**config.mk**
```make
export PLATFORM = ihp-sg13g2
export DESIGN_NAME = note_gate_ctrl_flat
export DESIGN_NICKNAME = d
export VERILOG_FILES = /design/src/rtl/note_gate_ctrl_if.sv /design/src/rtl/note_gate_ctrl.sv /design/src/flat_wrapper.sv
export SDC_FILE = /design/constraint.sdc
export NUM_CORES = 1
export LEC_CHECK = 0
export BUFFER_PORTS_ARGS = -buffer_cell sg13g2_buf_2
export CAP_MARGIN = 15
export CORE_AREA = 18 18 275 278
export CTS_BUF_LIST = sg13g2_buf_2 sg13g2_buf_4 sg13g2_buf_8
export CTS_CLUSTER_DIAMETER = 150
export DETAILED_ROUTE_END_ITERATION = 10
export DIE_AREA = 0 0 293 296
export GPL_TIMING_DRIVEN = 0
export PLACE_DENSITY = 0.39
export SETUP_SLACK_MARGIN = 0.05
export SLEW_MARGIN = 15
export SYNTH_ARGS = -nofsm -noshare
export SYNTH_HDL_FRONTEND = slang
export SYNTH_SLANG_ARGS = --single-unit
```
**constraint.sdc**
```tcl
create_clock -name clk -period 4 [get_ports clk]
set_clock_uncertainty 0.2 [all_clocks]
set_input_delay 0.4 -clock clk [delete_from_list [all_inputs] [get_ports clk]]
set_output_delay 0.4 -clock clk [all_outputs]
set_load 0.01 [all_outputs]
```
**src/rtl/note_gate_ctrl_if.sv**
```systemverilog
// Event and gate signal bundle between the MIDI decoder, the note-priority
// controller and the envelope/oscillator path of one voice.
interface note_gate_ctrl_if #(
  parameter int DEPTH = 8
) ();
  localparam int CW = $clog2(DEPTH + 1);

  logic          evt_valid;
  logic          evt_ready;
  logic          evt_on;
  logic [6:0]    evt_note;
  logic [6:0]    evt_vel;
  logic          all_off;
  logic          gate_on;
  logic          gate_off;
  logic          gate_active;
  logic [6:0]    note_out;
  logic [6:0]    vel_out;
  logic [CW-1:0] note_count;

  // Event source side (MIDI decoder / testbench)
  modport master (
    output evt_valid, evt_on, evt_note, evt_vel, all_off,
    input  evt_ready, gate_on, gate_off, gate_active, note_out, vel_out, note_count
  );

  // Controller side
  modport slave (
    input  evt_valid, evt_on, evt_note, evt_vel, all_off,
    output evt_ready, gate_on, gate_off, gate_active, note_out, vel_out, note_count
  );
endinterface

```
**src/rtl/note_gate_ctrl.sv**
```systemverilog
// Monophonic last-note-priority controller. Keeps a stack of held notes
// (entry 0 = most recent), searches it one entry per cycle for each event,
// rewrites it in one cycle and then publishes gate pulses, the top note and
// its velocity together. all_off aborts any in-flight event and clears the
// stack count.
module note_gate_ctrl #(
  parameter int DEPTH  = 8,
  parameter bit LEGATO = 1'b0
) (
  input  logic           clk,
  input  logic           rst_n,
  note_gate_ctrl_if.slave bus
);
  localparam int            CW      = $clog2(DEPTH + 1);
  localparam int            IW      = $clog2(DEPTH);
  localparam logic [CW-1:0] CNT_MAX = CW'(DEPTH);
  localparam logic [IW-1:0] IDX_MAX = IW'(DEPTH - 1);

  // PUBLISH registers the outputs from the freshly rewritten stack so that the
  // pulses, note, velocity and count all change on the same edge.
  typedef enum logic [1:0] {
    S_IDLE    = 2'd0,
    S_SEARCH  = 2'd1,
    S_UPDATE  = 2'd2,
    S_PUBLISH = 2'd3
  } state_t;

  state_t        r_state;
  state_t        w_state_nxt;

  // Stack entries are {note, velocity}
  logic [13:0]   r_stk     [DEPTH];
  logic [13:0]   w_stk_nxt [DEPTH];
  logic [CW-1:0] r_cnt;
  logic [CW-1:0] w_cnt_nxt;

  // Latched event and search result
  logic          r_on;
  logic [6:0]    r_note;
  logic [6:0]    r_vel;
  logic [IW-1:0] r_idx;
  logic          r_found;
  logic [IW-1:0] r_k;

  logic          r_pend_on;
  logic          r_pend_off;
  logic          w_pend_on;
  logic          w_pend_off;
  logic          r_panic_off;

  logic          r_gate_on;
  logic          r_gate_off;
  logic          r_gate_active;
  logic [6:0]    r_note_out;
  logic [6:0]    r_vel_out;
  logic [CW-1:0] r_note_count;

  logic          w_ready;
  logic          w_accept;
  logic          w_hit;
  logic          w_last;

  assign w_ready  = (r_state == S_IDLE) && !bus.all_off;
  assign w_accept = bus.evt_valid && w_ready;
  // Entries at or above the count are stale and must never match
  assign w_hit    = (CW'(r_idx) < r_cnt) && (r_stk[r_idx][13:7] == r_note);
  assign w_last   = (r_idx == IDX_MAX);

  assign bus.evt_ready   = w_ready;
  assign bus.gate_on     = r_gate_on;
  assign bus.gate_off    = r_gate_off;
  assign bus.gate_active = r_gate_active;
  assign bus.note_out    = r_note_out;
  assign bus.vel_out     = r_vel_out;
  assign bus.note_count  = r_note_count;

  // State register
  always_ff @(posedge clk or negedge rst_n) begin
    if (!rst_n) begin
      r_state <= S_IDLE;
    end else begin
      r_state <= w_state_nxt;
    end
  end

  // Next-state logic; all_off returns to IDLE from anywhere
  always_comb begin
    w_state_nxt = r_state;
    if (bus.all_off) begin
      w_state_nxt = S_IDLE;
    end else begin
      case (r_state)
        S_IDLE: begin
          if (w_accept) begin
            w_state_nxt = S_SEARCH;
          end else begin
            w_state_nxt = S_IDLE;
          end
        end
        S_SEARCH: begin
          if (w_last) begin
            w_state_nxt = S_UPDATE;
          end else begin
            w_state_nxt = S_SEARCH;
          end
        end
        S_UPDATE:  w_state_nxt = S_PUBLISH;
        S_PUBLISH: w_state_nxt = S_IDLE;
        default:   w_state_nxt = S_IDLE;
      endcase
    end
  end

  // Latch the accepted event and walk the stack one entry per cycle
  always_ff @(posedge clk or negedge rst_n) begin
    if (!rst_n) begin
      r_on    <= 1'b0;
      r_note  <= 7'd0;
      r_vel   <= 7'd0;
      r_idx   <= '0;
      r_found <= 1'b0;
      r_k     <= '0;
    end else if (bus.all_off) begin
      r_idx   <= '0;
      r_found <= 1'b0;
    end else if (w_accept) begin
      // A note-on with velocity 0 is a note-off
      r_on    <= bus.evt_on && (bus.evt_vel != 7'd0);
      r_note  <= bus.evt_note;
      r_vel   <= bus.evt_vel;
      r_idx   <= '0;
      r_found <= 1'b0;
      r_k     <= '0;
    end else if (r_state == S_SEARCH) begin
      if (!r_found && w_hit) begin
        r_found <= 1'b1;
        r_k     <= r_idx;
      end else begin
        r_found <= r_found;
      end
      if (!w_last) begin
        r_idx <= r_idx + IW'(1);
      end else begin
        r_idx <= r_idx;
      end
    end else begin
      r_idx <= r_idx;
    end
  end

  // New stack contents, count and pending pulses for the latched event
  always_comb begin
    for (int i = 0; i < DEPTH; i++) begin
      w_stk_nxt[i] = r_stk[i];
    end
    w_cnt_nxt  = r_cnt;
    w_pend_on  = 1'b0;
    w_pend_off = 1'b0;
    if (r_on) begin
      // Move the note to the top; when absent everything slides down and
      // the oldest entry falls off a full stack
      w_stk_nxt[0] = {r_note, r_vel};
      for (int i = 1; i < DEPTH; i++) begin
        if (!r_found || (i <= int'(r_k))) begin
          w_stk_nxt[i] = r_stk[i-1];
        end else begin
          w_stk_nxt[i] = r_stk[i];
        end
      end
      if (!r_found && (r_cnt != CNT_MAX)) begin
        w_cnt_nxt = r_cnt + CW'(1);
      end else begin
        w_cnt_nxt = r_cnt;
      end
      if (LEGATO) begin
        w_pend_on = (r_cnt == CW'(0));
      end else begin
        w_pend_on = 1'b1;
      end
    end else if (r_found) begin
      // Close the gap left by the released note
      for (int i = 0; i < DEPTH - 1; i++) begin
        if (i >= int'(r_k)) begin
          w_stk_nxt[i] = r_stk[i+1];
        end else begin
          w_stk_nxt[i] = r_stk[i];
        end
      end
      w_stk_nxt[DEPTH-1] = 14'd0;
      w_cnt_nxt  = r_cnt - CW'(1);
      w_pend_off = (r_cnt == CW'(1));
      // Releasing the top note exposes an older one, which retriggers
      w_pend_on  = !LEGATO && (r_k == IW'(0)) && (r_cnt > CW'(1));
    end else begin
      w_cnt_nxt = r_cnt;
    end
  end

  // Commit the stack rewrite; all_off empties the stack by clearing its count
  always_ff @(posedge clk or negedge rst_n) begin
    if (!rst_n) begin
      for (int i = 0; i < DEPTH; i++) begin
        r_stk[i] <= 14'd0;
      end
      r_cnt      <= '0;
      r_pend_on  <= 1'b0;
      r_pend_off <= 1'b0;
    end else if (bus.all_off) begin
      r_cnt      <= '0;
      r_pend_on  <= 1'b0;
      r_pend_off <= 1'b0;
    end else if (r_state == S_UPDATE) begin
      for (int i = 0; i < DEPTH; i++) begin
        r_stk[i] <= w_stk_nxt[i];
      end
      r_cnt      <= w_cnt_nxt;
      r_pend_on  <= w_pend_on;
      r_pend_off <= w_pend_off;
    end else begin
      r_cnt <= r_cnt;
    end
  end

  // Registered outputs: pulses default low, note/velocity hold after release
  always_ff @(posedge clk or negedge rst_n) begin
    if (!rst_n) begin
      r_gate_on     <= 1'b0;
      r_gate_off    <= 1'b0;
      r_gate_active <= 1'b0;
      r_note_out    <= 7'd0;
      r_vel_out     <= 7'd0;
      r_note_count  <= '0;
      r_panic_off   <= 1'b0;
    end else if (bus.all_off) begin
      // Release pulse follows one edge after the clear, only if notes were held
      r_panic_off   <= (r_note_count != CW'(0));
      r_gate_on     <= 1'b0;
      r_gate_off    <= r_panic_off;
      r_gate_active <= 1'b0;
      r_note_count  <= '0;
    end else if (r_state == S_PUBLISH) begin
      r_panic_off   <= 1'b0;
      r_gate_on     <= r_pend_on;
      r_gate_off    <= r_pend_off;
      r_gate_active <= (r_cnt != CW'(0));
      r_note_count  <= r_cnt;
      if (r_cnt != CW'(0)) begin
        r_note_out <= r_stk[0][13:7];
        r_vel_out  <= r_stk[0][6:0];
      end else begin
        r_note_out <= r_note_out;
        r_vel_out  <= r_vel_out;
      end
    end else begin
      r_panic_off <= 1'b0;
      r_gate_on   <= 1'b0;
      r_gate_off  <= r_panic_off;
    end
  end

endmodule

```
**src/flat_wrapper.sv**
```systemverilog
// flat-port wrapper written by rule: the top's interface ports become plain ports
module note_gate_ctrl_flat 
#(
  parameter int DEPTH  = 8,
  parameter bit LEGATO = 1'b0
)
  (clk, rst_n, bus_evt_valid, bus_evt_on, bus_evt_note, bus_evt_vel, bus_all_off, bus_evt_ready, bus_gate_on, bus_gate_off, bus_gate_active, bus_note_out, bus_vel_out, bus_note_count);
  note_gate_ctrl_if #(.DEPTH(DEPTH)) bus_i ();
  input  logic clk;
  input  logic rst_n;
  input wire logic [$bits(bus_i.evt_valid)-1:0] bus_evt_valid;
  input wire logic [$bits(bus_i.evt_on)-1:0] bus_evt_on;
  input wire logic [$bits(bus_i.evt_note)-1:0] bus_evt_note;
  input wire logic [$bits(bus_i.evt_vel)-1:0] bus_evt_vel;
  input wire logic [$bits(bus_i.all_off)-1:0] bus_all_off;
  output wire logic [$bits(bus_i.evt_ready)-1:0] bus_evt_ready;
  output wire logic [$bits(bus_i.gate_on)-1:0] bus_gate_on;
  output wire logic [$bits(bus_i.gate_off)-1:0] bus_gate_off;
  output wire logic [$bits(bus_i.gate_active)-1:0] bus_gate_active;
  output wire logic [$bits(bus_i.note_out)-1:0] bus_note_out;
  output wire logic [$bits(bus_i.vel_out)-1:0] bus_vel_out;
  output wire logic [$bits(bus_i.note_count)-1:0] bus_note_count;
  assign bus_i.evt_valid = bus_evt_valid;
  assign bus_i.evt_on = bus_evt_on;
  assign bus_i.evt_note = bus_evt_note;
  assign bus_i.evt_vel = bus_evt_vel;
  assign bus_i.all_off = bus_all_off;
  assign bus_evt_ready = bus_i.evt_ready;
  assign bus_gate_on = bus_i.gate_on;
  assign bus_gate_off = bus_i.gate_off;
  assign bus_gate_active = bus_i.gate_active;
  assign bus_note_out = bus_i.note_out;
  assign bus_vel_out = bus_i.vel_out;
  assign bus_note_count = bus_i.note_count;
  note_gate_ctrl #(.DEPTH(DEPTH), .LEGATO(LEGATO)) u_core (.clk(clk), .rst_n(rst_n), .bus(bus_i));
endmodule
```
## After elaboration in Yosys (flattened, before gate mapping)

Cells that the tools add are included.
Widths: inputs -> output; s select.

- Flip-flop bits (word level): 164
- Bits in latches: 0
- Memory bits (writable): 0
- Memory bits (read-only): 0
- Bits of input ports: 19
- Output and inout port bits: 22
- Word-level logic and storage cells: 169
- Memories kept: 0

- $add $sub $neg: 3
- $mul: 0
- Div/mod/pow operators: 0
- $lt $le $gt $ge: 17
- Equal/unequal tests: 16
- Shifts and indexed selects: 0
- Muxes and demuxes: 56
- Bitwise operators: 2
- Reduce and logical (&&, ||, !) cells: 50

Operators with widths:

| cell | number |
|---|---|
| $mux 112 | 2 |
| $mux 14 | 16 |
| $bmux 14 s3 | 1 |
| $reduce_and 5->1 | 6 |
| $mux 4 | 7 |
| $reduce_bool 2->1 | 12 |
| $mux 3 | 7 |
| $mux 1 | 20 |
| $ne 2x2->1 const B | 7 |
| $le 3x3->1 const A | 4 |
| $ge 3x3->1 const A | 3 |
| $reduce_and 3->1 | 3 |
| $reduce_bool 3->1 | 3 |
| $pmux 2 s4 | 1 |
| $reduce_and 4->1 | 2 |
| $reduce_bool 4->1 | 2 |
| $eq 7x7->1 | 1 |
| $logic_and 1x1->1 | 7 |
| $logic_or 1x1->1 | 7 |
| $reduce_bool 7->1 | 1 |
| $ge 1x3->1 const A | 2 |
| $ge 2x3->1 const A | 2 |
| $le 2x3->1 const A | 2 |
| $reduce_and 2->1 | 3 |
| other kinds (20) | 23 |

## Longest topological paths before layout

- Depth after elaboration: 11
- Gate-level depth with buffers: 10
- Mapped depth without buffers: 7

## Least setup slack after synthesis

OpenSTA, ideal clock, no wires.

- Path type: reg-to-reg
- From: register u_core.r_idx[2]
- To: register u_core.r_k[0]
- Setup time: 0.122 ns
- Arrival time: 1.397 ns
- Data required time: 3.678 ns
- Path slack: 2.281 ns
- Cell stages (with the launch flop): 9
- Path buffers: 1
- Clock period less this slack: 1.719 ns
- Cells stage by stage: dfrbpq_1 -> buf_16 -> mux2_2 -> mux4_1 -> xnor2_1 -> nand4_1 -> nor4_2 -> nand4_1 -> nand3_1

- Longest elaborated chain between the ends: 9
- Elaborated cells on any way between the ends: 10
- Classes of those cells: 1 x order compare; 1 x eq/ne; 3 x mux; 1 x bitwise; 4 x reduce/logical

RTL lines:

| what | line | text |
|---|---|---|
| start: declaration | note_gate_ctrl.sv:41 | `logic [IW-1:0] r_idx;` |
| start signal: assignment | note_gate_ctrl.sv:142 | `r_idx <= r_idx + IW'(1);` |
| start signal: assignment | note_gate_ctrl.sv:144 | `r_idx <= r_idx;` |
| start signal: assignment | note_gate_ctrl.sv:147 | `r_idx <= r_idx;` |
| $not 3->4 (not written as such) | note_gate_ctrl.sv:66 | `assign w_hit = (CW'(r_idx) < r_cnt) && (r_stk[r_idx][13:7] == r_note);` |
| $bmux 14 s3 | note_gate_ctrl.sv:66 |  |
| $mux 14 (not written as such) (2 in a row) | note_gate_ctrl.sv:66 |  |
| $eq 7x7->1 | note_gate_ctrl.sv:66 |  |
| $logic_and 1x1->1 * | note_gate_ctrl.sv:66 |  |
| $logic_and 1x1->1 * | note_gate_ctrl.sv:135 | `if (!r_found && w_hit) begin` |
| $reduce_bool 2->1 (no source line) * | n/a |  |
| $reduce_and 3->1 (no source line) * | n/a |  |
| end signal: assignment | note_gate_ctrl.sv:137 | `r_k <= r_idx;` |
| end: declaration | note_gate_ctrl.sv:43 | `logic [IW-1:0] r_k;` |

Mark *: on every way between the ends. The rest lies on a longest branch, timed or not. The select of a mux whose other input is x is not followed.
A chain may end at the register's enable or synchronous reset.

## Final worst setup path

- From: register u_core.r_idx[2]
- To: register u_core.r_k[2]

- Longest elaborated chain between the ends: 9
- Elaborated cells on any way between the ends: 13
- Classes of those cells: 1 x order compare; 1 x eq/ne; 6 x mux; 1 x bitwise; 4 x reduce/logical

RTL lines:

| what | line |
|---|---|
| $not 3->4 (not written as such) | note_gate_ctrl.sv:66 |
| $bmux 14 s3 | note_gate_ctrl.sv:66 |
| $mux 14 (not written as such) (2 in a row) | note_gate_ctrl.sv:66 |
| $eq 7x7->1 | note_gate_ctrl.sv:66 |
| $logic_and 1x1->1 | note_gate_ctrl.sv:66 |
| $logic_and 1x1->1 | note_gate_ctrl.sv:135 |
| $reduce_bool 2->1 (no source line) | n/a |
| $reduce_and 3->1 (no source line) | n/a |

Parallel ways exist; a longest one is shown, timed or not. The select of a mux whose other input is x is not followed.

==> flow_metrics.py <==
metrics = {
    "detailed_routing": {
        "vias": 6762,
        "metal2Wirelength_mm": 21.0,
        "wl_metal4_mm": 1.24,
        "via_per_inst": 6.40,
        "drt_iter0_markers": 407,
        "wl_per_cell_um": 37.1,
        "drc": 0,
        "highest_layer": "Metal4",
        "dr_wl_metal3_mm": 16.9,
        "drtAntennaViolNets": 0,
        "wirelength_mm": 39.1,
        "drtPass1Iterations": 4,
    },
    "grt": {
        "grt_pass1_wl_mm": 56.9,
        "grt_antenna_before_repair": 0,
        "grt_max_degree": 17,
        "grt_overflow_total": 0,
        "grt_pass1_vias": 6999,
        "grt_usage_pct": 5.99,
    },
    "synth": {
        "synthDistinctLibCells": 32,
        "netlist_area_sq_um": 15000,
        "netlist_instances": 872,
        "yosys_warnings": 1,
        "synthXorXnorAreaFrac_pct": 1.16,
        "synth_compound_area_share_pct": 14.6,
        "synth_ff_type": "dfrbpq_1",
        "synth_comb_area_leader": "simple AND/OR/NAND/NOR gates",
        "syn-num-nets": 891,
        "postSynthAreaPerCell_sq_um": 17.2,
        "yosysSeqAreaShare_pct": 53.5,
        "muxShareOfSynthArea_pct": 8.50,
        "ys_ff_latch": 164,
        "synth_simple_gate_area_share_pct": 17.4,
    },
    "timing": {
        "final.min_clock_period_ns": 2.33,
        "final-hold-violation-count": 0,
        "fmaxAchievable_ghz": 0.428,
        "relSlewSlack_pct": 85.7,
        "setup_viol_count_final": 0,
        "setup_tns_ns": 0,
        "final.period_utilization_pct": 58.4,
        "rsz0062_at_grt": "false",
        "drv_fanout": 1,
        "tightestPinTransition_ns": 0.358,
        "slew_viol_final": 0,
    },
    "setup_path": {
        "slowest_delay_ns": 0.30,
        "required_ns": 3.98,
        "reg2regPathDepth": 9,
        "crit_top_cell": "nand4_1",
        "crit_path_end_kind": "flip-flop",
        "criticalPathCategory": "reg2reg",
        "crit_chain": "buf_16, buf_1, mux2_2, mux4_1, xnor2_1, nand4_1, nor4_2, nand4_1, nand3_1",
        "r2r_start": "u_core.r_idx[2]",
        "regToRegSetupSlack_ns": 1.67,
        "timing.rr.end": "u_core.r_k[2]",
        "critical_path.slowest_cell": "dfrbpq_1",
        "path_max_fanout": 8,
        "cp.arrival_ns": 2.31,
        "worstSetupStartpointType": "flip-flop",
    },
    "pwr": {
        "p_leak_nw": 3110,
        "power_switching_mw": 0.813,
        "power.share.sequential_pct": 57.0,
        "p_sw_share_pct": 19.5,
        "pwr-share-comb_pct": 8.9,
        "p_int_mw": 3.37,
        "power_density_nw_per_um2": 243,
        "power.share.clock_pct": 34.1,
        "ir_drop_mv": 4.12,
    },
    "clocking": {
        "path_clk_slew_ns": 0.03,
        "postCtsHoldBufs": 0,
        "numCtsBuffers": 49,
        "clk_latency_ns": 0.31,
        "cts_sinks": 164,
        "clockRootBuffer": "buf_8",
        "cts.path.max_buffers": 3,
        "cts-htree-levels": 5,
        "tritoncts": "built",
        "ctsResizeCount": 0,
        "cts_setup_buffers": 0,
    },
    "placed_design": {
        "gp_congestion": 0.443,
        "detailed_place_hpwl_mm": 31.9,
        "io_buffers": 40,
    },
    "layout": {
        "post-route-util_pct": 26.2,
        "insertedDiodeCount": 0,
        "nets": 1073,
        "drive_gt1_share_pct": 10.8,
        "syn_to_final_growth_pct": 14.6,
        "num-fill-cells": 4520,
    },
    "floorplanning": {
        "tap_cells": 0,
        "initial_core_util_pct": 22.8,
        "core.rowCount": 68,
        "core_sq_um": 65900,
        "io_pins": 41,
        "chipWidth_um": 293,
        "die_area_sq_um": 86700,
        "die_h_um": 296,
    },
    "worst_hold_path": {
        "hp-start": "u_core.r_pend_on",
        "min_path_cells": 2,
        "min_to": "u_core.bus.gate_on",
        "hp-class": "reg2reg",
    },
    "run": {
        "max_cap_viol_count": 0,
    },
    "outcome": {
        "outcome": "finished, violations left",
        "violations": "fanout limit",
    },
}
-- per-layer routing --
layer	GRT usage (%)	up-vias
Metal1	-	3483
Metal2	15.0	3146
Metal3	9.43	133
Metal4	0.0925	0
Metal5	0	-
-- cells in the final DEF, fill, tap and decap left out --
| master | n |
|---|---|
| mux4_1 | 9 |
| nor4_1 | 4 |
| xor2_1 | 3 |
| buf_1 | 145 |
| nand4_1 | 6 |
| dfrbpq_1 | 164 |
| buf_4 | 2 |
| and4_1 | 2 |
| o21ai_1 | 52 |
| nor2_2 | 1 |
| nor3_1 | 10 |
| a221oi_1 | 1 |
| a21oi_1 | 186 |
| a22oi_1 | 1 |
| nor4_2 | 1 |
| mux2_2 | 5 |
| buf_16 | 3 |
| buf_8 | 50 |
| buf_2 | 51 |
| and3_1 | 1 |
| nor2_1 | 90 |
| inv_1 | 12 |
| nand3_1 | 13 |
| a21o_1 | 1 |
| nand2_1 | 75 |
| inv_2 | 1 |
| nand3b_1 | 3 |
| xnor2_1 | 9 |
| and2_1 | 14 |
| mux2_1 | 46 |
| nand2b_1 | 4 |
| nor2b_1 | 91 |
-- per-stage QoR --
step           total power [mW]  setup WS, ns  cells  cell area (sq um)  hold WS (ns)
2_1_floorplan              2.59          2.28    872              15000        0.0536
3_3_place_gp               2.74         0.905    912              15400        0.0676
3_5_place_dp               2.78          1.65   1003              16100        0.0712
4_1_cts                    4.20          1.68   1056              17200        0.0430
5_1_grt                    4.33          1.53   1056              17200        0.0375
6_report                   4.18          1.67   1056              17200        0.0764
-- synth_stat cells, types with 2 or more instances --
| cell type | n | share of area, % |
|---|---|---|
| dfrbpq_1 | 164 | 53 |
| a21oi_1 | 186 | 11 |
| buf_4 | 2 | 0.19 |
| nand3b_1 | 3 | 0.25 |
| and4_1 | 2 | 0.19 |
| inv_1 | 8 | 0.29 |
| mux2_1 | 46 | 5.6 |
| buf_2 | 11 | 0.66 |
| xor2_1 | 3 | 0.29 |
| mux4_1 | 9 | 2.3 |
| buf_1 | 54 | 2.6 |
| and2_1 | 14 | 0.85 |
| nor4_1 | 4 | 0.29 |
| nand2_1 | 75 | 3.6 |
| nor2_1 | 90 | 4.3 |
| mux2_2 | 5 | 0.66 |
| nand2b_1 | 4 | 0.24 |
| nor3_1 | 10 | 0.60 |
| nand4_1 | 6 | 0.43 |
| nand3_1 | 13 | 0.78 |
| buf_16 | 3 | 0.91 |
| xnor2_1 | 9 | 0.87 |
| nor2b_1 | 91 | 5.5 |
| o21ai_1 | 52 | 3.1 |
-- area by class of cell --
cell class | instances | area (sq um) | area share, %
plain buffers | 71 | 680 | 3.95
repair buffers | 131 | 1020 | 5.94
flip-flops and latches | 164 | 8030 | 46.6
clock buffers | 49 | 1160 | 6.71
inverters | 9 | 50.8 | 0.295
clock inverters | 4 | 21.8 | 0.126
multi-input cells | 628 | 6270 | 36.4
-- cell families (layout without fill, tap and decap cells) --
kind of cell	after synthesis	count (layout)
and+or+nand+nor	315	315
AOI/OAI and AO/OA	241	241
DFF	164	164
buffers and inverters	80	264
muxes	60	60
xor gates and xnor gates	12	12
-- worst max-delay path, delay by kind of cell (launching register included) --
family,cells,cell delay [ns]
AND/OR/NAND/NOR,4,0.75
multiplexers,2,0.48
buffers and inverters,2,0.36
flip-flops,1,0.30
XOR/XNOR,1,0.12
-- worst max-delay path by stage --
| stage | startpoint | end | slack, ns |
|---|---|---|---|
| 3_3_place_gp | rst_n | u_core.bus.gate_on | 0.90 |
| 2_1_floorplan | u_core.r_idx[2] | u_core.r_k[0] | 2.28 |
| 4_1_cts | u_core.r_idx[2] | u_core.r_k[2] | 1.68 |
| 3_5_place_dp | bus_all_off | u_core.r_stk[22] | 1.65 |
| 6_report | u_core.r_idx[2] | u_core.r_k[2] | 1.67 |
| 5_1_grt | u_core.r_idx[2] | u_core.r_k[2] | 1.53 |
-- flip-flops by register name, indices dropped and copies added, names as in the netlist, 3 cells and up --
signal                 count
u_core.bus.vel_out         7
u_core.r_vel               7
u_core.r_k                 3
u_core.bus.note_out        7
u_core.r_stk             112
u_core.r_note              7
u_core.r_idx               3
u_core.r_cnt               4
u_core.bus.note_count      4
-- power groups by stage --
stage | logic [mW] | clock network (mW) | registers, mW
after detailed placement | 0.374 | 0 | 2.41
after global routing | 0.413 | 1.52 | 2.40
after CTS | 0.375 | 1.44 | 2.39
after floorplan | 0.210 | 0 | 2.38
final | 0.370 | 1.43 | 2.39
after global placement | 0.323 | 0 | 2.42
(Power assumes the default switching activity.)
